$ cat src/rtl/split_line_fetch.sv
// Fetches one video line from MPMC memory in bursts and emits it horizontally shifted, with
// black fill outside the source span. Define SPLIT_LINE_EDGE_REPLICATE_EN for edge replication.
module split_line_fetch #(
  parameter int unsigned LINE_PIXELS = 1024,
  parameter int unsigned BURST_LEN   = 16,
  parameter int unsigned FIFO_DEPTH  = 32
) (
  input  logic                           i_clk,
  input  logic                           i_rst,
  input  logic                           i_start,
  input  logic [31:0]                    i_line_addr,
  input  logic [31:0]                    i_x_off,
  input  logic [31:0]                    i_dir,
  output logic                           o_rd_req,
  output logic [31:0]                    o_rd_addr,
  output logic [$clog2(BURST_LEN):0]     o_rd_len,
  input  logic                           i_rd_ack,
  input  logic [31:0]                    i_rd_data,
  input  logic                           i_rd_valid,
  output logic [31:0]                    o_pix_data,
  output logic                           o_pix_valid,
  input  logic                           i_pix_ready,
  output logic [$clog2(LINE_PIXELS)-1:0] o_pix_x,
  output logic                           o_busy,
  output logic                           o_line_done
);
  localparam int unsigned XW = $clog2(LINE_PIXELS);
  localparam int unsigned CW = XW + 1;
  localparam int unsigned LW = $clog2(BURST_LEN) + 1;
  localparam int unsigned AW = $clog2(FIFO_DEPTH);  // FIFO_DEPTH is a power of two
  localparam int unsigned OW = AW + 1;
  localparam int unsigned SW = OW + 2;

  typedef enum logic [1:0] {StIdle, StSetup, StRun, StDone} state_e;

  state_e        r_state;
  logic [31:0]   r_line_addr, r_off;
  logic          r_dir, r_busy, r_line_done;
  logic [CW-1:0] r_x_lo, r_x_hi, r_src_next, r_req_left;
  logic [XW-1:0] r_x;
  logic [OW-1:0] r_inflight, r_occ;
  logic [AW-1:0] r_wr_ptr, r_rd_ptr;
  logic [31:0]   r_mem [FIFO_DEPTH];

  logic          w_off_ok, w_run, w_in_range, w_peek, w_hold, w_use_fifo, w_fifo_empty;
  logic          w_rd_req, w_rd_fire, w_push, w_pop, w_pix_fire, w_space_ok;
  logic [CW-1:0] w_x_ext;
  logic [LW-1:0] w_burst_len;
  logic [31:0]   w_head, w_fill;

  assign w_off_ok     = r_off < 32'(LINE_PIXELS);
  assign w_run        = r_state == StRun;
  assign w_x_ext      = {1'b0, r_x};
  assign w_in_range   = (w_x_ext >= r_x_lo) && (w_x_ext < r_x_hi);
  assign w_fifo_empty = r_occ == '0;
  assign w_head       = r_mem[r_rd_ptr];
  assign w_burst_len  = (r_req_left >= CW'(BURST_LEN)) ? LW'(BURST_LEN) : LW'(r_req_left);
  // Reserve room for everything already requested so returning data can never overflow.
  assign w_space_ok   = (SW'(r_occ) + SW'(r_inflight) + SW'(w_burst_len)) <= SW'(FIFO_DEPTH);
  assign w_rd_req     = w_run && (r_req_left != '0) && w_space_ok;
  assign w_rd_fire    = w_rd_req && i_rd_ack;
  assign w_push       = i_rd_valid && (r_state != StIdle);

`ifdef SPLIT_LINE_EDGE_REPLICATE_EN
  logic [31:0] r_last;
  // r_x_hi is zero only when the offset is out of range, which keeps black fill.
  assign w_peek = r_dir && (w_x_ext < r_x_lo);
  assign w_hold = !r_dir && (r_x_hi != '0) && (w_x_ext >= r_x_hi);
  assign w_fill = w_hold ? r_last : '0;

  always_ff @(posedge i_clk) begin
    if (i_rst) r_last <= '0;
    else if (w_pop) r_last <= w_head;
  end
`else
  assign w_peek = 1'b0;
  assign w_hold = 1'b0;
  assign w_fill = '0;
`endif

  assign w_use_fifo  = w_in_range || w_peek;
  assign o_pix_valid = w_run && (!w_use_fifo || !w_fifo_empty);
  assign o_pix_data  = !o_pix_valid ? '0 : (w_use_fifo ? w_head : w_fill);
  assign o_pix_x     = r_x;
  assign w_pix_fire  = o_pix_valid && i_pix_ready;
  assign w_pop       = w_pix_fire && w_in_range;

  assign o_rd_req    = w_rd_req;
  assign o_rd_addr   = w_rd_req ? (r_line_addr + (32'(r_src_next) << 2)) : '0;
  assign o_rd_len    = w_rd_req ? w_burst_len : '0;
  assign o_busy      = r_busy;
  assign o_line_done = r_line_done;

  always_ff @(posedge i_clk) begin
    if (i_rst) begin
      r_state     <= StIdle;
      r_line_addr <= '0;
      r_off       <= '0;
      r_dir       <= 1'b0;
      r_x_lo      <= '0;
      r_x_hi      <= '0;
      r_src_next  <= '0;
      r_req_left  <= '0;
      r_x         <= '0;
      r_busy      <= 1'b0;
      r_line_done <= 1'b0;
    end else begin
      r_line_done <= 1'b0;
      case (r_state)
        StIdle: begin
          if (i_start) begin
            r_line_addr <= i_line_addr;
            r_off       <= i_x_off;
            r_dir       <= |i_dir;
            r_busy      <= 1'b1;
            r_state     <= StSetup;
          end
        end
        StSetup: begin
          r_x <= '0;
          if (w_off_ok) begin
            r_req_left <= CW'(LINE_PIXELS) - r_off[CW-1:0];
            r_src_next <= r_dir ? '0 : r_off[CW-1:0];
            r_x_lo     <= r_dir ? r_off[CW-1:0] : '0;
            r_x_hi     <= r_dir ? CW'(LINE_PIXELS) : CW'(LINE_PIXELS) - r_off[CW-1:0];
          end else begin
            r_req_left <= '0;
            r_src_next <= '0;
            r_x_lo     <= '0;
            r_x_hi     <= '0;
          end
          r_state <= StRun;
        end
        StRun: begin
          if (w_rd_fire) begin
            r_src_next <= r_src_next + CW'(w_burst_len);
            r_req_left <= r_req_left - CW'(w_burst_len);
          end
          if (w_pix_fire) begin
            r_x <= r_x + XW'(1);
            if (r_x == XW'(LINE_PIXELS - 1)) begin
              r_state     <= StDone;
              r_line_done <= 1'b1;
            end
          end
        end
        StDone: begin
          r_busy  <= 1'b0;
          r_state <= StIdle;
        end
        default: r_state <= StIdle;
      endcase
    end
  end

  always_ff @(posedge i_clk) begin
    if (i_rst) begin
      r_inflight <= '0;
      r_occ      <= '0;
      r_wr_ptr   <= '0;
      r_rd_ptr   <= '0;
    end else begin
      r_inflight <= r_inflight + (w_rd_fire ? OW'(w_burst_len) : OW'(0))
                               - (w_push ? OW'(1) : OW'(0));
      if (w_push) r_wr_ptr <= r_wr_ptr + AW'(1);
      if (w_pop)  r_rd_ptr <= r_rd_ptr + AW'(1);
      case ({w_push, w_pop})
        2'b10:   r_occ <= r_occ + OW'(1);
        2'b01:   r_occ <= r_occ - OW'(1);
        default: r_occ <= r_occ;
      endcase
    end
  end

  always_ff @(posedge i_clk) begin
    if (w_push) r_mem[r_wr_ptr] <= i_rd_data;
  end

endmodule

$ cat config.mk
export PLATFORM = asap7
export DESIGN_NAME = split_line_fetch
export DESIGN_NICKNAME = d
export VERILOG_FILES = /design/src/rtl/split_line_fetch.sv
export SDC_FILE = /design/constraint.sdc
export NUM_CORES = 1
export LEC_CHECK = 0
export BUFFER_PORTS_ARGS = -buffer_cell BUFx2_ASAP7_75t_R
export CAP_MARGIN = 10
export CORE_ASPECT_RATIO = 1.5
export CORE_MARGIN = 1
export CORE_UTILIZATION = 55
export CORNER = TC
export CTS_BUF_LIST = BUFx8_ASAP7_75t_R
export DETAILED_ROUTE_END_ITERATION = 8
export GPL_ROUTABILITY_DRIVEN = 0
export PLACE_DENSITY = 0.86
export SYNTH_ARGS = -nofsm -noshare
export SYNTH_HDL_FRONTEND = slang
export SYNTH_SLANG_ARGS = --single-unit
$ cat constraint.sdc
# times in ps, capacitances in fF
create_clock -name i_clk -period 1000 [get_ports i_clk]
set_clock_uncertainty 20 [all_clocks]
set_input_delay 200 -clock i_clk [delete_from_list [all_inputs] [get_ports i_clk]]
set_output_delay 200 -clock i_clk [all_outputs]
set_load 1 [all_outputs]
==> qor.csv, run 1 <==
stage;metric;value;unit
floorplanning;die_x;33.4;um
pwr;clockPowerShare;0.359;
sta;drv_slew;0;
synthesis;synth_top_area_frac;0.420;
critical_path;arrival;877;ps
sta;final-hold-violation-count;0;
synthesis;synth_compound_area_frac;0.244;
finish;diodes;0;
critical_path;reg2reg_slack;200;ps
critical_path;r2r_start;r_req_left[4];
finish;synthToLayoutAreaGrowth;3.23;%
grt;grt_max_degree;177;
hold_path;hold_start;r_x_lo[1];
sta;tightest_slew;317;ps
critical_path;cpLargestDelayFamily;simple AND/OR/NAND/NOR gates;
grt;grt_pass1_wl;26.2;mm
synthesis;synth.distinct_cells;38;
route;m4_length;2.23;mm
synthesis;yosys_register_bits;1173;
critical_path;worstSetupStartpointType;register;
synthesis;netlist_area;814;sq um
sta;fin_ws;-97.2;ps
sta;maxSlewHeadroom;0.00810;
placement;pre_cts_ws;3.30;ps
route;num_vias;55500;
synthesis;synth_commonest_cells;AO21x1, DFFHQNx1, NOR2x1;
critical_path;crit_path_top_delay_cell;DFFHQNx1;
grt;grt_pass1_vias;50700;
pwr;peakVddDrop;1880;uV
synthesis;synthTopCellsByArea;DFFHQNx1, AO21x1, NOR2x1;
pwr;p_seq_frac;0.535;
critical_path;reg2reg_depth;21;
cts;clock_latency;108;ps
sta;min_period;1097;ps
synthesis;synth_xor_area_frac;0.0116;
cts;cts.clk_slew.worst_paths;16;ps
critical_path;cp_common_cell;MAJx2;
finish;layout.nets;6507;
critical_path;crit_fanout;3;
cts;cts_buffers;132;
cts;clockRootBuffer;BUFx8;
pwr;static-leakage-power;830;nW
critical_path;cp_slowest_stage_delay;54;ps
sta;rsz0062_at_grt;yes;
synthesis;yosys_warnings;1;
route;wl_per_cell;2.50;um
route;ant_nets;0;
placement;place_inst;6644;
floorplanning;io_pins;217;
cts;htreeDepth;4;
status;status;finished, violations left;
finish;drive_gt1_frac;0.220;
hold_path;hp-class;register to register;
pwr;p_comb_frac;0.106;
synthesis;async_flop_share;0;
synthesis;synth_ff_type;DFFHQNx1;
route;vias_per_cell;8.05;
placement;dp_hpwl;9.79;mm
cts;cts_sinks;1173;
synthesis;synth_comb_area_leader;compound AO/OA/AOI/OAI gates;
synthesis;syn_area_per_cell;0.125;sq um
critical_path;end_kind;output pin;
floorplanning;floorplan.rows;174;
synthesis;synthAdderAreaFrac;0.00772;
synthesis;synth_cells;6514;
pwr;p_int;2.19;mW
grt;track_usage;0.123;
cts;cts_tree;done;
pwr;powerDensity;3410;mW/mm^2
critical_path;crit_required;780;ps
route;first_pass_iters;6;
floorplanning;dieArea;0.00164;sq mm
route;wl_m2;5.61;mm
pwr;switchingPower;0.677;mW
sta;post-route-period-util;1.10;
critical_path;cp_num_buf_inv;3;
grt;overflow;0;
sta;setup_violations;8;
pwr;switching_share;0.236;
route;wl;17.2;mm
route;wl_m3;9.01;mm
synthesis;yosysSeqAreaShare;0.420;
critical_path;reg2reg_to;r_inflight[4];
finish;fin_util;0.570;
job;maxCapViolCount;0;
placement;io_buffers;216;
finish;stdcell_count;6889;
sta;fmax;911;MHz
floorplanning;core_area;0.00147;sq mm
hold_path;hold_end;r_x_lo[1];
finish;n_fill_cell;6797;
floorplanning;start_util;0.552;
critical_path;crit_type;register to output pin;
synthesis;synth-simple-area-share;0.242;
route;drc;0;
synthesis;yosysMostFrequentCell;AO21x1;
status;violations;setup timing;
floorplanning;die_h;49.1;um
synthesis;yosysTopAreaCell;DFFHQNx1;
synthesis;postSynthNetCount;6664;
route;first_iter_violations;1220;
cts;clock_path_buffers;3;
sta;finalSetupTns;-428;ps
hold_path;hold_depth;1;
[metal layers]
| metal | GRT usage | vias up | share of wire |
|---|---|---|---|
| M3 | 0.275 | 3635 | 0.52 |
| M1 | - | 21400 | - |
| M2 | 0.261 | 30100 | 0.33 |
| M6 | 0 | 0 | 0.00012 |
| M4 | 0.0350 | 356 | 0.13 |
| M7 | 0 | - | 0 |
| M5 | 0.0219 | 5 | 0.021 |
[flip-flops by register name, summed over array words and instances, names as in the netlist, named ones only]
signal / flops
r_off: 32
r_req_left: 11
r_dir: 1
r_x_lo: 10
o_pix_x: 10
r_inflight: 6
r_src_next: 11
r_occ: 6
o_line_done: 1
r_rd_ptr: 5
r_line_addr: 32
r_state: 2
o_busy: 1
r_wr_ptr: 5
r_mem: 1024
r_x_hi: 11
[worst max-delay path by stage]
stage                   startpoint             to  slack [ps]  cells past startpoint
finish               r_src_next[0]  o_rd_addr[31]         -97                     25
detailed placement   r_src_next[0]  o_rd_addr[31]           3                     25
global route         r_src_next[0]  o_rd_addr[31]        -123                     25
CTS                 r_line_addr[2]  o_rd_addr[31]        -106                     25
floorplan            r_src_next[0]  o_rd_addr[31]         -35                     24
global placement     r_src_next[0]  o_rd_addr[31]           3                     25
[area by class of cell]
type                    count  area [sq um]  area share
multi-input cells        4351           411       0.489
flip-flops and latches   1173           342       0.407
clock buffers             151          26.4      0.0314
repair buffers            308          25.6      0.0305
inverters                 391          17.3      0.0206
well taps                 436          12.7      0.0151
clock inverters            79          4.94     0.00588
[cells in the final DEF, fill, tap and decap left out, types with 13 or more instances in the layout]
cell,instances
AND2x2,282
AND3x1,193
AND4x1,18
AO21x1,1274
BUFx2,207
BUFx3,75
BUFx6f,23
BUFx8,151
DFFHQNx1,1168
FAx1,16
INVx1,436
INVx2,13
MAJx2,23
NAND2x1,402
NOR2x1,1063
OA211x2,405
OA21x2,115
OAI21x1,140
OAI22x1,23
OR2x2,19
OR3x1,234
OR4x1,13
XNOR2x2,47
[power by group through the flow]
stage	Combinational, mW	Sequential (mW)	Clock [mW]
floorplan	0.274	1.57	0
global placement	0.294	1.58	0
detailed placement	0.298	1.58	0
CTS	0.302	1.53	1.03
global route	0.317	1.54	1.08
finish	0.304	1.53	1.03
[repair_timing]
action                     4_1_cts  5_1_grt
setup buffers                   10        8
cloned                           0        0
pin swaps                       15       16
setup endpoints to repair       32       21
hold buffers                     0        0
gates resized for setup         10        1
[kinds of logic after synthesis]
group,Yosys count
AOI/OAI and AO/OA,2016
xor gates and xnor gates,59
adders and majority gates,39
buffers and inverters,990
DFF,1173
and+or+nand+nor,2237
[stage by stage]
step                cell area [sq um]  power, mW  hold slack, ps
floorplan                         814       1.85            30.6
global placement                  808       1.87            32.3
detailed placement                808       1.88            32.5
CTS                               840       2.87            32.7
global route                      841       2.93            35.2
finish                            841       2.87            32.4
No activity file was read; power rests on OpenSTA's default activity.
==> run 2, diff against run 1 <==
==> constraint.sdc (replaced) <==
# times in ps, capacitances in fF
create_clock -name i_clk -period 900 [get_ports i_clk]
set_clock_uncertainty 20 [all_clocks]
set_input_delay 180 -clock i_clk [delete_from_list [all_inputs] [get_ports i_clk]]
set_output_delay 180 -clock i_clk [all_outputs]
set_load 1 [all_outputs]
==> run 2 against run 1 <==
Compared with the run above:
- the run ends with slew limit, setup timing unresolved
- cell area grew 0.49%
- first-iteration DRC count grew 8.8%
- clock power grew 13%
- utilization grew 0.28 points
- flip-flop and latch count is the same
- power grew 12%
- sequential power grew 11%
- largest cell class unchanged
==> qor.csv, run 2 (same netlist as run 1, synthesis figures left out) <==
stage;metric;value;unit
status;status;finished, violations left;
sta;maxSlewHeadroom;-0.412;
sta;final-hold-violation-count;0;
sta;setup_violations;11;
critical_path;arrival;853;ps
route;ant_nets;0;
sta;drv_slew;304;
route;wl_m2;5.60;mm
grt;grt_pass1_vias;50500;
floorplanning;floorplan.rows;174;
floorplanning;start_util;0.552;
finish;diodes;0;
critical_path;crit_required;700;ps
cts;cts_sinks;1173;
finish;largest_reg_flops;1024;
sta;rsz0062_at_grt;yes;
finish;top_regs;r_mem: 1024 flops, r_line_addr: 32 flops, r_off: 32 flops;
job;maxCapViolCount;0;
pwr;static-leakage-power;841;nW
sta;fmax;950;MHz
placement;placed_cell_area;809;sq um
critical_path;reg2reg_to;r_inflight[4];
route;m4_length;2.04;mm
cts;cts_tree;done;
floorplanning;die_h;49.1;um
finish;final_area;845;sq um
pwr;power.total;3.21;mW
critical_path;reg2reg_depth;20;
placement;dp_hpwl;9.67;mm
finish;fin_util;0.573;
critical_path;crit_type;register to output pin;
cts;clock_latency;106;ps
finish;drive_gt1_frac;0.222;
pwr;powerDensity;3800;mW/mm^2
floorplanning;die_x;33.4;um
route;vias_per_cell;8.03;
critical_path;end_kind;output pin;
cts;clockRootBuffer;BUFx8;
cts;ctsHoldBuffers;0;
route;drc;0;
grt;overflow;0;
grt;grt_pass1_wl;26.1;mm
finish;largest-register;r_mem;
route;wl;17.1;mm
finish;final_common_cell;AO21x1;
sta;min_period;1053;ps
cts;cts.clk_slew.worst_paths;16;ps
critical_path;r2r_start;r_req_left[4];
floorplanning;io_pins;217;
finish;synthToLayoutAreaGrowth;3.74;%
finish;n_fill_cell;6829;
hold_path;hold_start;r_x_hi[1];
critical_path;crit_fanout;2;
floorplanning;core_area;0.00147;sq mm
grt;grt_max_degree;265;
sta;fin_ws;-153;ps
route;wl_per_cell;2.48;um
cts;clock_path_buffers;3;
cts;htreeDepth;4;
hold_path;hp-class;register to register;
route;wl_m3;9.13;mm
finish;layout.nets;6519;
floorplanning;dieArea;0.00164;sq mm
placement;pre_cts_ws;-97.3;ps
critical_path;reg2reg_slack;130;ps
route;first_iter_violations;1327;
sta;post-route-period-util;1.17;
route;num_vias;55400;
hold_path;hold_depth;1;
pwr;peakVddDrop;2300;uV
finish;layout_common_cells;AO21x1, DFFHQNx1, NOR2x1;
critical_path;worstSetupStartpointType;register;
route;first_pass_iters;4;
status;violations;slew limit, setup timing;
placement;io_buffers;216;
hold_path;hold_end;r_x_hi[1];
sta;tightest_slew;452;ps
cts;cts_buffers;131;
grt;track_usage;0.122;
==> run 2: cell types whose count changed in the layout (fill, tap and decap cells not counted), sizes merged <==
cell | before | now
INV | 468 | 454
BUF | 459 | 480
CKINVDC | 2 | 3
==> run 2: through the flow <==
stage | instances | hold WS [ps] | setup TNS, ps
after global routing | 6897 | 34.3 | -1409
after CTS | 6887 | 32.8 | -1179
final | 6897 | 33.1 | -1047
after global placement | 6645 | 32.3 | -327
after detailed placement | 6645 | 32.5 | -347
after floorplan | 6514 | 30.6 | -383
==> run 2: routing by layer <==
layer | track usage | vias to the layer above
M5 | 0.0232 | 4
M4 | 0.0265 | 338
M6 | 0 | 0
M3 | 0.278 | 3511
M2 | 0.260 | 30200
M7 | 0 | -
M1 | - | 21400
==> run 2: layout make-up <==
cell class,instances,area [sq um],area share
Inverter,391,17.3,0.0205
Clock buffer,159,27.8,0.0329
Multi-Input combinational cell,4351,412,0.487
Sequential cell,1173,342,0.405
Timing Repair Buffer,321,28.8,0.0341
Tap cell,436,12.7,0.0151
Clock inverter,66,4.34,0.00514
==> run 2: worst max-delay path, cell delays in order (launching register included) <==
cell and delay, ps:
DFFHQNx1 54, OR2x2 29, FAx1 26, INVx1 13, MAJx2 27, MAJx2 28, MAJx2 26, MAJx2 27
MAJx2 27, MAJx2 29, MAJx2 27, MAJx2 29, INVx2 10, FAx1 21, OR4x1 46, OR3x1 33
OR2x2 26, OR3x1 31, OR3x1 34, OR2x2 27, OR4x1 37, OR3x1 33, OR3x1 33, XOR2x2 36
AND2x2 19, BUFx3 17
==> run 2: how the worst max path moves through the flow <==
stage,end,slack [ps],depth (start not counted),start
4_1_cts,o_rd_addr[31],-168,25,r_src_next[0]
2_1_floorplan,o_rd_addr[31],-115,24,r_src_next[0]
6_report,o_rd_addr[31],-153,25,r_src_next[0]
3_5_place_dp,o_rd_addr[31],-97,25,r_src_next[0]
5_1_grt,o_rd_addr[31],-184,25,r_src_next[0]
3_3_place_gp,o_rd_addr[31],-94,25,r_src_next[0]
==> run 2: report_power, final <==
group	total, mW	switching [mW]	internal (mW)	leakage (nW)
registers	1.70	0.0522	1.65	252
logic	0.342	0.147	0.194	548
clock network	1.16	0.549	0.615	41.2
total	3.21	0.749	2.46	841
==> run 2: repair_timing <==
| item | 4_1_cts | 5_1_grt |
|---|---|---|
| gates resized for setup | 13 | 5 |
| setup buffers | 17 | 9 |
| pin swaps | 19 | 17 |
| endpoints found under the setup margin | 38 | 46 |
==> run 3, diff against run 2 <==
--- a/config.mk
+++ b/config.mk
@@ -14,7 +14,7 @@
 export CTS_BUF_LIST = BUFx8_ASAP7_75t_R
 export DETAILED_ROUTE_END_ITERATION = 8
 export GPL_ROUTABILITY_DRIVEN = 0
-export PLACE_DENSITY = 0.86
+export PLACE_DENSITY = 0.83
 export SYNTH_ARGS = -nofsm -noshare
 export SYNTH_HDL_FRONTEND = slang
 export SYNTH_SLANG_ARGS = --single-unit
==> constraint.sdc (replaced) <==
# times in ps, capacitances in fF
create_clock -name i_clk -period 1010 [get_ports i_clk]
set_clock_uncertainty 20 [all_clocks]
set_input_delay 202 -clock i_clk [delete_from_list [all_inputs] [get_ports i_clk]]
set_output_delay 202 -clock i_clk [all_outputs]
set_load 1 [all_outputs]
==> run 3 against run 2 <==
Compared with the run above:
- the flow still finishes with violations (slew limit, setup timing)
- utilization decreased by 0.22 points
- power decreased by 11%
- largest power group unchanged
- critical endpoint is now o_rd_addr[30]
- flip-flop and latch count unchanged
- register-to-register slack improved by 51 ps
- non-clock buffer count decreased by 16
- first-iteration DRC count decreased by 1.1%
==> qor.csv, run 3 (same netlist as run 1, synthesis figures left out) <==
stage;metric;value;unit
critical_path;cp_slowest_stage_delay;54;ps
critical_path;crit_path_top_delay_cell;DFFHQNx1;
cts;clock_latency;106;ps
floorplanning;dieArea;0.00164;sq mm
grt;grt_pass1_wl;26.2;mm
grt;track_usage;0.123;
placement;dp_hpwl;9.66;mm
finish;layout_common_cells;AO21x1, DFFHQNx1, NOR2x1;
grt;grt_pass1_vias;50500;
sta;drv_slew;65;
placement;place_inst;6641;
route;first_pass_iters;5;
sta;post-route-period-util;1.09;
cts;cts_tree;done;
finish;diodes;0;
sta;setup_violations;8;
floorplanning;core_area;0.00147;sq mm
cts;htreeDepth;4;
sta;final-hold-violation-count;0;
sta;fmax;910;MHz
cts;clockRootBuffer;BUFx8;
cts;cts_buffers;132;
status;violations;slew limit, setup timing;
pwr;static-leakage-power;833;nW
sta;tightest_slew;337;ps
finish;layout.nets;6504;
sta;min_period;1099;ps
finish;largest_reg_flops;1024;
finish;stdcell_count;6886;
hold_path;hp-class;register to register;
floorplanning;floorplan.rows;174;
cts;cts_sinks;1173;
sta;maxSlewHeadroom;-0.0519;
grt;grt_max_degree;181;
critical_path;cp_common_cell;MAJx2;
critical_path;worstSetupStartpointType;register;
route;wl_per_cell;2.50;um
finish;final_common_cell;AO21x1;
finish;drive_gt1_frac;0.220;
route;first_iter_violations;1312;
sta;fin_ws;-88.9;ps
floorplanning;die_x;33.4;um
route;num_vias;55100;
pwr;powerDensity;3400;mW/mm^2
route;vias_per_cell;8.01;
critical_path;crit_type;register to output pin;
route;wl;17.2;mm
job;maxCapViolCount;0;
floorplanning;io_pins;217;
finish;top_regs;r_mem: 1024 flops, r_line_addr: 32 flops, r_off: 32 flops;
floorplanning;start_util;0.552;
status;status;finished, violations left;
critical_path;arrival;877;ps
floorplanning;die_h;49.1;um
placement;io_buffers;216;
cts;cts.clk_slew.worst_paths;16;ps
finish;largest-register;r_mem;
pwr;peakVddDrop;1480;uV
critical_path;crit_fanout;3;
cts;clock_path_buffers;3;
route;drc;0;
pwr;power.total;2.86;mW
route;ant_nets;0;
critical_path;end_kind;output pin;
grt;overflow;0;
sta;rsz0062_at_grt;yes;
critical_path;crit_required;788;ps
finish;synthToLayoutAreaGrowth;3.33;%
[run 3: cell count changes in the layout (fill, tap and decap cells not counted), moves of 2 or more]
cell       delta
BUFx3        -10
BUFx6f        -9
INVx2         +7
BUFx10        +4
BUFx24        -4
BUFx2         +3
BUFx8         +2
CKINVDCx8     -2
INVx1         -2
[run 3: metrics by stage]
stage / utilization / hold WS [ps] / cell area (sq um) / TNS [ps] / setup WS, ps
finish: 0.571 / 33.1 / 841 / -400 / -88.9
global route: 0.571 / 34.8 / 841 / -633 / -120
CTS: 0.571 / 33.2 / 841 / -468 / -98.2
detailed placement: 0.548 / 33.2 / 808 / 0 / 4.28
global placement: 0.548 / 32.2 / 808 / 0 / 4.29
floorplan: - / 30.6 / 814 / -32.8 / -27.3
[run 3: layout make-up]
cell class | instances | area, sq um
Clock buffer | 161 | 28.2
Clock inverter | 69 | 3.73
Fill cell | 7021 | 633
Inverter | 391 | 17.3
Multi-Input combinational cell | 4351 | 411
Sequential cell | 1173 | 342
Tap cell | 436 | 12.7
Timing Repair Buffer | 305 | 25.9
[run 3: critical path, delay by kind of cell, from the launching register on]
family,cells,cell delay (ps)
simple gates,12,366
fa+ha+maj,10,279
buf+inv,4,69
flops,1,54
[run 3: path summary, 6_finish.rpt]
check	from	end	slack [ps]	cells after the start
worst max register to register	r_req_left[4]	r_inflight[4]	180	19
worst min register to register	r_x_lo[1]	r_x_lo[1]	33	1
worst max-delay path	r_src_next[0]	o_rd_addr[30]	-89	26
worst min-delay path	r_x_lo[1]	r_x_lo[1]	33	1
[run 3: repair_timing]
| item | CTS | global route |
|---|---|---|
| hold buffers | 0 | 0 |
| pin swaps | 16 | 14 |
| gates resized for setup | 10 | 2 |
| setup buffers | 11 | 5 |
| setup endpoints to repair | 22 | 18 |
[run 3: routing by layer]
| metal | track usage | wire, um | vias to the layer above |
|---|---|---|---|
| M7 | 0 | 0 | - |
| M6 | 0 | 0 | 0 |
| M4 | 0.0305 | 1980 | 331 |
| M2 | 0.263 | 5790 | 30100 |
| M3 | 0.276 | 9070 | 3277 |
| M5 | 0.0221 | 350 | 0 |
| M1 | - | - | 21400 |
[run 3: power breakdown]
part / total, mW / leakage [nW] / internal (mW) / switching [mW]
combinational: 0.301 / 540 / 0.172 / 0.129
sequential: 1.52 / 252 / 1.47 / 0.0469
clock: 1.04 / 41.5 / 0.553 / 0.487
total: 2.86 / 833 / 2.20 / 0.663
